### src/rtl/demux_ctrl_if.sv
// demux_ctrl_if: upstream handshake, lane backpressure, lane outputs and
// debug state of the two-lane alternating demultiplexer.
// Handshake: a word moves when valid_in && ready_in are both high at a
// rising clk edge; upstream keeps data_in stable while valid_in waits for
// ready_in; each lane output is a one-cycle valid_outx pulse per transfer
// with no downstream ready (lanes throttle through pause0/pause1 instead).
interface demux_ctrl_if #(
    parameter int DATA_W = 8
);
    logic [DATA_W-1:0] data_in;
    logic              valid_in;
    logic              ready_in;
    logic              pause0;
    logic              pause1;
    logic [DATA_W-1:0] data_out0;
    logic [DATA_W-1:0] data_out1;
    logic              valid_out0;
    logic              valid_out1;
    logic [1:0]        state_out;

    // Block side: consumes upstream words and lane pauses, drives lanes.
    modport slave (
        input  data_in,
        input  valid_in,
        output ready_in,
        input  pause0,
        input  pause1,
        output data_out0,
        output data_out1,
        output valid_out0,
        output valid_out1,
        output state_out
    );

    // Environment side: upstream source plus both downstream lanes.
    modport master (
        output data_in,
        output valid_in,
        input  ready_in,
        output pause0,
        output pause1,
        input  data_out0,
        input  data_out1,
        input  valid_out0,
        input  valid_out1,
        input  state_out
    );
endinterface

### src/rtl/demux_ctrl.sv
// demux_ctrl: routes upstream words alternately to lane 0 and lane 1 with a
// registered one-cycle output latency. A paused lane is skipped when the
// other lane can take data; with both lanes paused everything holds.
// Optional build macro DEMUX_CTRL_STATS_EN adds saturating per-lane
// transfer counters on ports count0/count1.
module demux_ctrl #(
    parameter int DATA_W = 8,
    parameter int CNT_W  = 8
) (
    input  logic              clk,
    input  logic              reset,
    demux_ctrl_if.slave       bus
`ifdef DEMUX_CTRL_STATS_EN
    ,
    output logic [CNT_W-1:0]  count0,
    output logic [CNT_W-1:0]  count1
`endif
);

    localparam logic [1:0] ST_INIT  = 2'b00;
    localparam logic [1:0] ST_LANE0 = 2'b01;
    localparam logic [1:0] ST_LANE1 = 2'b10;

    logic [1:0]        state_q, state_d;
    logic [DATA_W-1:0] data_out0_q, data_out0_d;
    logic [DATA_W-1:0] data_out1_q, data_out1_d;
    logic              valid_out0_q, valid_out0_d;
    logic              valid_out1_q, valid_out1_d;
    logic              ready_c;
    logic              xfer0_c;
    logic              xfer1_c;

    // Ready depends only on the current lane and its pause, so a pause
    // change reaches ready_in in the same cycle.
    always_comb begin
        ready_c = 1'b0;
        case (state_q)
            ST_LANE0: ready_c = !bus.pause0;
            ST_LANE1: ready_c = !bus.pause1;
            default:  ready_c = 1'b0;
        endcase
        xfer0_c = bus.valid_in && ready_c && (state_q == ST_LANE0);
        xfer1_c = bus.valid_in && ready_c && (state_q == ST_LANE1);
    end

    // Lane sequencing: alternate on transfers, skip a paused lane when the
    // other one is free, hold when idle or when both lanes are paused.
    always_comb begin
        state_d = state_q;
        case (state_q)
            ST_INIT:  state_d = ST_LANE0;
            ST_LANE0: begin
                if (xfer0_c) begin
                    state_d = ST_LANE1;
                end else if (bus.pause0 && !bus.pause1) begin
                    state_d = ST_LANE1;
                end
            end
            ST_LANE1: begin
                if (xfer1_c) begin
                    state_d = ST_LANE0;
                end else if (bus.pause1 && !bus.pause0) begin
                    state_d = ST_LANE0;
                end
            end
            default:  state_d = ST_INIT;
        endcase
    end

    // Lane output registers: capture on a transfer, otherwise keep the last
    // word; valid is a single-cycle pulse per transfer.
    always_comb begin
        data_out0_d  = xfer0_c ? bus.data_in : data_out0_q;
        data_out1_d  = xfer1_c ? bus.data_in : data_out1_q;
        valid_out0_d = xfer0_c;
        valid_out1_d = xfer1_c;
    end

    // State and lane registers; reset clears everything at once, which also
    // drops any word accepted in the same cycle.
    always_ff @(posedge clk or posedge reset) begin
        if (reset) begin
            state_q      <= ST_INIT;
            data_out0_q  <= '0;
            data_out1_q  <= '0;
            valid_out0_q <= 1'b0;
            valid_out1_q <= 1'b0;
        end else begin
            state_q      <= state_d;
            data_out0_q  <= data_out0_d;
            data_out1_q  <= data_out1_d;
            valid_out0_q <= valid_out0_d;
            valid_out1_q <= valid_out1_d;
        end
    end

    assign bus.ready_in   = ready_c;
    assign bus.data_out0  = data_out0_q;
    assign bus.data_out1  = data_out1_q;
    assign bus.valid_out0 = valid_out0_q;
    assign bus.valid_out1 = valid_out1_q;
    assign bus.state_out  = state_q;

`ifdef DEMUX_CTRL_STATS_EN
    logic [CNT_W-1:0] count0_q, count0_d;
    logic [CNT_W-1:0] count1_q, count1_d;

    // Per-lane transfer counters that stick at all-ones instead of wrapping.
    always_comb begin
        count0_d = count0_q;
        count1_d = count1_q;
        if (xfer0_c && (count0_q != '1)) begin
            count0_d = count0_q + 1'b1;
        end
        if (xfer1_c && (count1_q != '1)) begin
            count1_d = count1_q + 1'b1;
        end
    end

    // Counters clear only on reset.
    always_ff @(posedge clk or posedge reset) begin
        if (reset) begin
            count0_q <= '0;
            count1_q <= '0;
        end else begin
            count0_q <= count0_d;
            count1_q <= count1_d;
        end
    end

    assign count0 = count0_q;
    assign count1 = count1_q;
`else
    // Counter width has no hardware in this build; keep it referenced.
    localparam logic [31:0] CNT_W_L = CNT_W;
    logic unused_cnt_w;
    assign unused_cnt_w = ^CNT_W_L;
`endif

endmodule

### src/flat_wrapper.sv
// flat-port wrapper written by rule: the top's interface ports become plain ports
module demux_ctrl_flat 
#(
    parameter int DATA_W = 8,
    parameter int CNT_W  = 8
)
  (clk, reset, bus_data_in, bus_valid_in, bus_ready_in, bus_pause0, bus_pause1, bus_data_out0, bus_data_out1, bus_valid_out0, bus_valid_out1, bus_state_out);
  demux_ctrl_if #(.DATA_W(DATA_W)) bus_i ();
  input  logic clk;
  input  logic reset;
  input wire logic [$bits(bus_i.data_in)-1:0] bus_data_in;
  input wire logic [$bits(bus_i.valid_in)-1:0] bus_valid_in;
  output wire logic [$bits(bus_i.ready_in)-1:0] bus_ready_in;
  input wire logic [$bits(bus_i.pause0)-1:0] bus_pause0;
  input wire logic [$bits(bus_i.pause1)-1:0] bus_pause1;
  output wire logic [$bits(bus_i.data_out0)-1:0] bus_data_out0;
  output wire logic [$bits(bus_i.data_out1)-1:0] bus_data_out1;
  output wire logic [$bits(bus_i.valid_out0)-1:0] bus_valid_out0;
  output wire logic [$bits(bus_i.valid_out1)-1:0] bus_valid_out1;
  output wire logic [$bits(bus_i.state_out)-1:0] bus_state_out;
  assign bus_i.data_in = bus_data_in;
  assign bus_i.valid_in = bus_valid_in;
  assign bus_ready_in = bus_i.ready_in;
  assign bus_i.pause0 = bus_pause0;
  assign bus_i.pause1 = bus_pause1;
  assign bus_data_out0 = bus_i.data_out0;
  assign bus_data_out1 = bus_i.data_out1;
  assign bus_valid_out0 = bus_i.valid_out0;
  assign bus_valid_out1 = bus_i.valid_out1;
  assign bus_state_out = bus_i.state_out;
  demux_ctrl #(.DATA_W(DATA_W), .CNT_W(CNT_W)) u_core (.clk(clk), .reset(reset), .bus(bus_i));
endmodule
### config.mk
export PLATFORM = ihp-sg13g2
export DESIGN_NAME = demux_ctrl_flat
export DESIGN_NICKNAME = d
export VERILOG_FILES = /design/src/rtl/demux_ctrl_if.sv /design/src/rtl/demux_ctrl.sv /design/src/flat_wrapper.sv
export SDC_FILE = /design/constraint.sdc
export NUM_CORES = 1
export LEC_CHECK = 0
export BUFFER_PORTS_ARGS = -buffer_cell sg13g2_buf_1
export CAP_MARGIN = 10
export CORE_AREA = 20 20 83 86
export CTS_BUF_LIST = sg13g2_buf_4 sg13g2_buf_8
export DETAILED_ROUTE_END_ITERATION = 10
export DIE_AREA = 0 0 103 106
export PLACE_DENSITY_LB_ADDON = 0.08
export SLEW_MARGIN = 20
export SYNTH_ARGS = -nofsm -noshare
export SYNTH_HDL_FRONTEND = slang
export SYNTH_SLANG_ARGS = --single-unit
### constraint.sdc
create_clock -name clk -period 1.03 [get_ports clk]
set_clock_uncertainty 0.2 [all_clocks]
set_input_delay 0.206 -clock clk [delete_from_list [all_inputs] [get_ports clk]]
set_output_delay 0.206 -clock clk [all_outputs]
set_load 0.02 [all_outputs]
==> results of run 1 <==
metrics by stage:
step | hold WS (ns) | instance area (um2) | instances | total power [W]
3_3_place_gp | 0.105 | 1870 | 104 | 0.00249
5_1_grt | 0.00885 | 2070 | 120 | 0.00314
4_1_cts | 0.0121 | 2040 | 119 | 0.00296
3_5_place_dp | 0.105 | 1870 | 104 | 0.00251
2_1_floorplan | 0.135 | 1500 | 58 | 0.00216
6_report | 0.0169 | 2070 | 120 | 0.00297
flip-flops by register name, summed over array words and instances, names as in the netlist:
name                   count
u_core.bus.data_out1       8
u_core.bus.valid_out0      1
u_core.bus.state_out       2
u_core.bus.data_out0       8
u_core.bus.valid_out1      1
per-layer routing:
metal | routed length [um] | track usage (%)
Metal2 | 1520 | 10.1
Metal3 | 1360 | 6.55
Metal4 | 13 | 0
Metal5 | 0 | 0
final timing paths:
kind / cells after the start / to
max: 5 / bus_ready_in
min: 2 / u_core.bus.data_out0[0]
max reg2reg: 5 / u_core.bus.data_out1[2]
max in group asynchronous: 3 / u_core.bus.data_out1[5]
min in group asynchronous: 2 / u_core.bus.data_out0[7]
min reg2reg: 1 / u_core.bus.data_out1[7]
synth_stat cells:
| cell type | instances | area [um2] |
|---|---|---|
| dfrbpq_1 | 20 | 980 |
| buf_4 | 1 | 14.5 |
| nor3_1 | 1 | 9.07 |
| nor2b_2 | 2 | 25.4 |
| nor3_2 | 1 | 16.3 |
| nand2_2 | 1 | 10.9 |
| or3_1 | 1 | 12.7 |
| o21ai_1 | 3 | 27.2 |
| nor2b_1 | 2 | 18.1 |
| nand3_1 | 1 | 9.07 |
| mux2_1 | 16 | 290 |
| inv_1 | 3 | 16.3 |
| a21oi_1 | 1 | 9.07 |
| nand2b_1 | 4 | 36.3 |
| mux2_2 | 1 | 20.0 |
area by class of cell:
class	instances	area (um2)	area share, %
clock buffer	5	72.6	3.50
multi-input combinational	34	484	23.4
sequential	20	983	47.4
inverter	3	16.3	0.787
timing repair buffer	55	501	24.1
clock inverter	3	16.3	0.787
power breakdown:
group / switching (W) / internal (W)
sequential: 0.000105 / 0.00154
clock: 0.000172 / 0.000187
combinational: 0.000471 / 0.000496
layout by cell type (no fill, tap or decap):
master and count:
buf_8 5, nand2_2 1, nor2b_2 2, nor3_2 1, dfrbpq_2 2, nor2b_1 2
nand3_1 1, or3_1 1, o21ai_1 3, buf_4 6, mux2_1 16, nand2b_1 4
buf_1 42, a21oi_1 1, mux2_2 1, dfrbpq_1 18, nor3_1 1, inv_1 6
buf_2 7
critical path: stages, from the launching register on:
cell,delay [ns]
dfrbpq_2,0.20
buf_2,0.08
nor2b_2,0.05
nand2b_1,0.06
o21ai_1,0.04
buf_2,0.12
kinds of logic after synthesis:
logic type             count (synthesis)  synth area share, %
DFF                                   20                 65.5
muxes                                 17                 20.8
and+or+nand+nor                       13                 9.22
AOI/OAI and AO/OA                      4                 2.43
buffers and inverters                  4                 2.06
timing repair:
action | in CTS | in global routing
resized for setup | 5 | 5
setup endpoints to repair | 9 | 19
pin swaps | 1 | 1
setup buffers | 7 | 2
==> impl_metrics.ini, run 1 <==
[clock_network]
clock_sinks = 20
h-tree-depth = 2
postCtsHoldBufs = 0
clk_latency_ns = 0.18
clk_path_buf_depth = 2
root_buffer = buf_4
cts_buffers = 5
cts_tree = built
path_clk_slew_ns = 0.04

[critical_path]
r2r_slack_ns = -0.07
critPathLaunch = u_core.bus.state_out[1]
critPathMaxFanout = 4
critical_path_class = reg -> out
critical_path_required_ns = 0.62
crit_path_end_kind = output pin
cp.arrival_ns = 0.73
start_kind = flip-flop
reg2reg_from = u_core.bus.state_out[0]

[flow_run]
drv_cap = 0

[detailed_routing]
firstDrtPassIters = 3
ant_nets = 0
vias = 593
drtIter0Drc = 14
drc = 0
vias_per_cell = 4.94
wl_per_cell_um = 24.2
drt-total-wl_mm = 2.90

[placed_design]
hpwlAfterDp_mm = 2.32
gp_congestion = 0.511
io_buffers = 33
pre_cts_slack_ns = -0.103

[run_status]
status = complete, but fails checks
violations = setup timing

[pwr]
powerDensity_nw_per_um2 = 1430
p_leak_nw = 117
ir_drop_v = 0.00825

[timing]
timing.final.crit_share_pct = 110
rsz0062_at_grt = true
setup_viol = 11
finalHoldViolCount = 0
setup_tns_ns = -0.694
slew_viol_final = 0
worst_slew_pin_slew_ns = 0.160
timing.final.ws_setup_ns = -0.104
clock.fmax_ghz = 0.882
finalCriticalPeriod_ns = 1.13
fanout_violations = 0
max_slew_margin_pct = 93.6

[die]
rows = 16
die_h_um = 106
die_area_um2 = 10900
coreArea_um2 = 3770
initial_utilization_pct = 39.6
fp.dieW_um = 103
io_pins = 34
taps = 0

[synthesis]
synth_cell_types = 15
netlist_instances = 58
syn_nets = 71
ys_ff_latch = 20
syn_area_per_cell_um2 = 25.8
synth-warning-count = 1
synth_area_um2 = 1500
yosysSeqAreaShare_pct = 65.5

[finish]
nets = 132
area_growth_pct = 38.7
antenna_cells = 0
drive_gt1_share_pct = 20.8
post-route-util_pct = 55.0
n_fill_cell = 222

[global_route]
antenna_found_initial = 0
overflow = 0
grt_pass1_wl_mm = 4.49
first_global_vias = 683
track_usage_pct = 4.03
grt_max_degree = 9

[worst_hold_path]
worstHoldPathType = in -> reg
worstHoldStart = bus_data_in[0]
Note: power is estimated with default switching activity, not from simulation.
==> inputs of run 2 (changes only) <==
Settings changed: CORE_AREA 20 20 83 86 to 18 18 81 84, DIE_AREA 0 0 103 106 to 0 0 99 102, RECOVER_POWER set to 25.
Clock period 1.03 ns to 1 ns, I/O delays scaled along.
==> impl_metrics.ini, run 2 (same netlist as run 1, synthesis figures left out) <==
[detailed_routing]
drc = 0
drtIter0Drc = 38
vias = 582
firstDrtPassIters = 3
ant_nets = 0
wl_per_cell_um = 24.5
vias_per_cell = 5.06
drt-total-wl_mm = 2.82

[global_route]
antenna_found_initial = 0
overflow = 0
grt_pass1_wl_mm = 4.28
first_global_vias = 652
grt_max_degree = 8
track_usage_pct = 4.02

[finish]
antenna_cells = 0
drive_gt1_share_pct = 19.1
multi_input_area_um2 = 484
n_fill_cell = 241
final_common_cell = buf_1
seqCellArea_um2 = 983
final_cell_mix = buf_1 (41), dfrbpq_1 (18), mux2_1 (16), buf_4 (6)
nets = 128
final_area_um2 = 2030
area_growth_pct = 36.0

[pwr]
powerDensity_nw_per_um2 = 1490
pwr-share-seq_pct = 55.6
power.total_w = 0.00304
pwr-share-clk_pct = 11.9
ir_drop_v = 0.00597
swShare_pct = 25.3
p_comb_share_pct = 32.5
p_leak_nw = 133
p_int_w = 0.00227
switchingPower_w = 0.000769

[worst_hold_path]
worstHoldPathType = in -> reg
hold_depth = 2

[critical_path]
start_kind = flip-flop
critPathMaxFanout = 3
r2r-end = u_core.bus.data_out1[5]
critPathLaunch = u_core.bus.state_out[1]
critical_path_class = reg -> out
crit_path_end_kind = output pin
reg2reg_from = u_core.bus.state_out[1]
r2r_slack_ns = -0.08
cp.arrival_ns = 0.72
critical_path_required_ns = 0.60
worst_r2r_path_depth = 5
cp-endpoint = bus_ready_in

[die]
fp.dieW_um = 99
coreArea_um2 = 4010
taps = 0
io_pins = 34
initial_utilization_pct = 37.3
rows = 17
die_area_um2 = 10100
die_h_um = 102

[placed_design]
placed_area_um2 = 1860
hpwlAfterDp_mm = 2.25
gp_congestion = 0.511
io_buffers = 33
pre_cts_slack_ns = -0.102

[timing]
timing.final.crit_share_pct = 112
fanout_violations = 0
clock.fmax_ghz = 0.893
slew_viol_final = 0
finalCriticalPeriod_ns = 1.12
finalHoldViolCount = 0
timing.final.ws_setup_ns = -0.120
whs_ns = 0.0180
rsz0062_at_grt = true
worst_slew_pin_slew_ns = 0.192
max_slew_margin_pct = 92.4
setup_tns_ns = -0.772
setup_viol = 18

[run_status]
violations = setup timing
status = complete, but fails checks

[clock_network]
clock_sinks = 20
cts_buffers = 5
h-tree-depth = 2
path_clk_slew_ns = 0.04
clk_latency_ns = 0.18
cts_tree = built
clk_path_buf_depth = 2
root_buffer = buf_4

[flow_run]
drv_cap = 0
## run 2: cell count changes in the layout (fill, tap and decap cells not counted)
cell,previous run,this run
buf_1,42,41
inv_1,6,5
buf_2,7,4
## run 2: cell type report
cell class	count	area share [%]
flip-flops and latches	20	48.3
clock buffers	5	3.57
multi-input cells	34	23.8
clock inverters	2	0.535
inverters	3	0.803
repair buffers	51	22.9
## run 2: power by group through the flow
stage	Clock, W	Combinational, W	Sequential, W
floorplan	0	0.000313	0.00192
global placement	0	0.000867	0.00171
detailed placement	0	0.000873	0.00171
CTS	0.000372	0.000926	0.00170
global route	0.000401	0.00107	0.00172
finish	0.000361	0.000988	0.00169
## run 2: stage by stage
stage | cells | util (%)
after floorplan | 58 | -
after global placement | 105 | 46.4
after detailed placement | 105 | 46.4
after CTS | 115 | 49.5
after global routing | 115 | 50.7
final | 115 | 50.7
## run 2: worst min-delay path by stage
stage                       startpoint                      end
6_report                bus_data_in[1]  u_core.bus.data_out1[1]
5_1_grt                 bus_data_in[7]  u_core.bus.data_out0[7]
4_1_cts                 bus_data_in[2]  u_core.bus.data_out0[2]
3_5_place_dp   u_core.bus.data_out1[2]  u_core.bus.data_out1[2]
3_3_place_gp   u_core.bus.data_out1[0]  u_core.bus.data_out1[0]
2_1_floorplan           bus_data_in[0]  u_core.bus.data_out1[0]
## run 2: critical path: stages, from the launching register on
cell and delay [ns]:
dfrbpq_2 0.19, buf_1 0.07, nor2b_2 0.06, nand2b_1 0.06
o21ai_1 0.04, buf_2 0.11
## run 2: what timing repair did
action                                  in CTS  in global routing
setup buffers                                3                  1
resized for setup                            6                  6
endpoints found under the setup margin      11                 19
hold buffers                                 0                  0
pin swaps                                    1                  1
## run 2: per-layer routing
metal	track usage, %	vias to the layer above	wire length (um)
Metal4	0	0	0
Metal1	-	330	-
Metal5	0	-	0
Metal2	10.1	252	1640
Metal3	6.32	0	1180
==> inputs of run 3 (changes only) <==
Settings changed: BUFFER_PORTS_ARGS -buffer_cell sg13g2_buf_1 to -buffer_cell sg13g2_buf_2, PLACE_DENSITY_LB_ADDON 0.08 to 0.15.
==> impl_metrics.ini, run 3 (same netlist as run 1, synthesis figures left out) <==
[critical_path]
worst_r2r_path_depth = 5
critical_path_class = reg -> out
critical_path_required_ns = 0.60
path_buf_inv = 2
crit_chain = buf_1 > nor2b_2 > nand2b_1 > o21ai_1 > buf_2
r2r_slack_ns = -0.08
reg2reg_from = u_core.bus.state_out[1]
worst_path_max_delay_cell = dfrbpq_2
critPathMaxFanout = 3
critical-path-max-stage-delay_ns = 0.20
cp.arrival_ns = 0.74
crit_path_end_kind = output pin
r2r-end = u_core.bus.data_out1[2]
start_kind = flip-flop
path_delay_family = flip-flops

[finish]
final_cell_mix = buf_2 (34), dfrbpq_1 (18), mux2_1 (16), buf_1 (11), buf_4 (7)
drive_gt1_share_pct = 44.0
antenna_cells = 0
final_common_cell = buf_2
area_growth_pct = 39.0
n_fill_cell = 236
nets = 128
post-route-util_pct = 51.8

[detailed_routing]
drtIter0Drc = 31
drt-total-wl_mm = 2.93
ant_nets = 0
firstDrtPassIters = 4
wl_per_cell_um = 25.2
drc = 0
vias_per_cell = 5.17
vias = 600

[global_route]
grt_max_degree = 9
overflow = 0
track_usage_pct = 4.17
antenna_found_initial = 0
grt_pass1_wl_mm = 4.33
first_global_vias = 641

[placed_design]
pre_cts_slack_ns = -0.0920
io_buffers = 33
gp_congestion = 0.477
hpwlAfterDp_mm = 2.23

[timing]
setup_viol = 18
slew_viol_final = 0
finalHoldViolCount = 0
max_slew_margin_pct = 91.0
whs_ns = 0.0101
setup_tns_ns = -0.857
clock.fmax_ghz = 0.878
timing.final.crit_share_pct = 114
finalCriticalPeriod_ns = 1.14
worst_slew_pin_slew_ns = 0.226
timing.final.ws_setup_ns = -0.140
fanout_violations = 0
rsz0062_at_grt = true

[pwr]
power.total_w = 0.00311
powerDensity_nw_per_um2 = 1500
p_leak_nw = 134
ir_drop_v = 0.00685

[run_status]
status = complete, but fails checks
violations = setup timing

[die]
io_pins = 34
initial_utilization_pct = 37.3
coreArea_um2 = 4010
die_area_um2 = 10100
taps = 0
rows = 17
die_h_um = 102
fp.dieW_um = 99

[clock_network]
clock_sinks = 20
clk_latency_ns = 0.18
root_buffer = buf_4
cts_tree = built
cts_buffers = 5
h-tree-depth = 2
path_clk_slew_ns = 0.04
clk_path_buf_depth = 2

[worst_hold_path]
hold_path_end = u_core.bus.data_out0[1]
worstHoldPathType = in -> reg
hold_depth = 2
worstHoldStart = bus_data_in[1]

[flow_run]
drv_cap = 0
## run 3: cell types whose count changed in the layout (fill, tap and decap cells not counted)
cell           previous run  this run
buf_8                     5         3
buf_4                     6         7
inv_1                     5         6
buf_1                    41        11
buf_2                     4        34
dlygate4sd3_1             0         1
## run 3: how the worst max path moves through the flow
stage	startpoint	to	slack (ns)	cells past startpoint
floorplan	u_core.bus.state_out[0]	u_core.bus.data_out0[0]	0.001	3
global placement	bus_pause1	u_core.bus.data_out1[4]	-0.08	5
detailed placement	bus_pause1	u_core.bus.data_out1[5]	-0.09	5
CTS	u_core.bus.state_out[1]	bus_ready_in	-0.13	4
global route	u_core.bus.state_out[1]	bus_ready_in	-0.20	5
finish	u_core.bus.state_out[1]	bus_ready_in	-0.14	5
## run 3: report_power, final
group,switching (W),internal (W)
logic,0.000493,0.000549
clock network,0.000175,0.000193
registers,0.000117,0.00158
## run 3: per-stage QoR
stage               instances  area (um2)
detailed placement        102        1940
global route              116        2080
global placement          102        1940
CTS                       112        2070
floorplan                  58        1510
finish                    116        2080
## run 3: cell type report
| cell class | count | area, um2 | share of cell area [%] |
|---|---|---|---|
| clock inverter | 3 | 16.3 | 0.786 |
| sequential | 20 | 983 | 47.3 |
| clock buffer | 5 | 72.6 | 3.49 |
| multi-input combinational | 34 | 484 | 23.3 |
| inverter | 3 | 16.3 | 0.786 |
| timing repair buffer | 51 | 504 | 24.3 |
## run 3: worst reg2reg max path, stage delays in order, from the launching register on
cell and delay [ns]:
dfrbpq_2 0.20, nand2b_1 0.08, buf_1 0.08, nor3_2 0.11
buf_2 0.13, mux2_1 0.16
## run 3: metal layers
metal / up-vias / routed length, um / track usage [%]
Metal4: 0 / 0 / 0
Metal5: - / 0 / 0
Metal3: 0 / 1290 / 6.76
Metal2: 271 / 1640 / 10.2
Metal1: 329 / - / -
## run 3: repair_timing
item                       4_1_cts  5_1_grt
pin swaps                        0        0
setup buffers                    2        4
hold buffers                     0        1
setup endpoints to repair        8       19
hold endpoints to repair         0        1
resized for setup                4        2
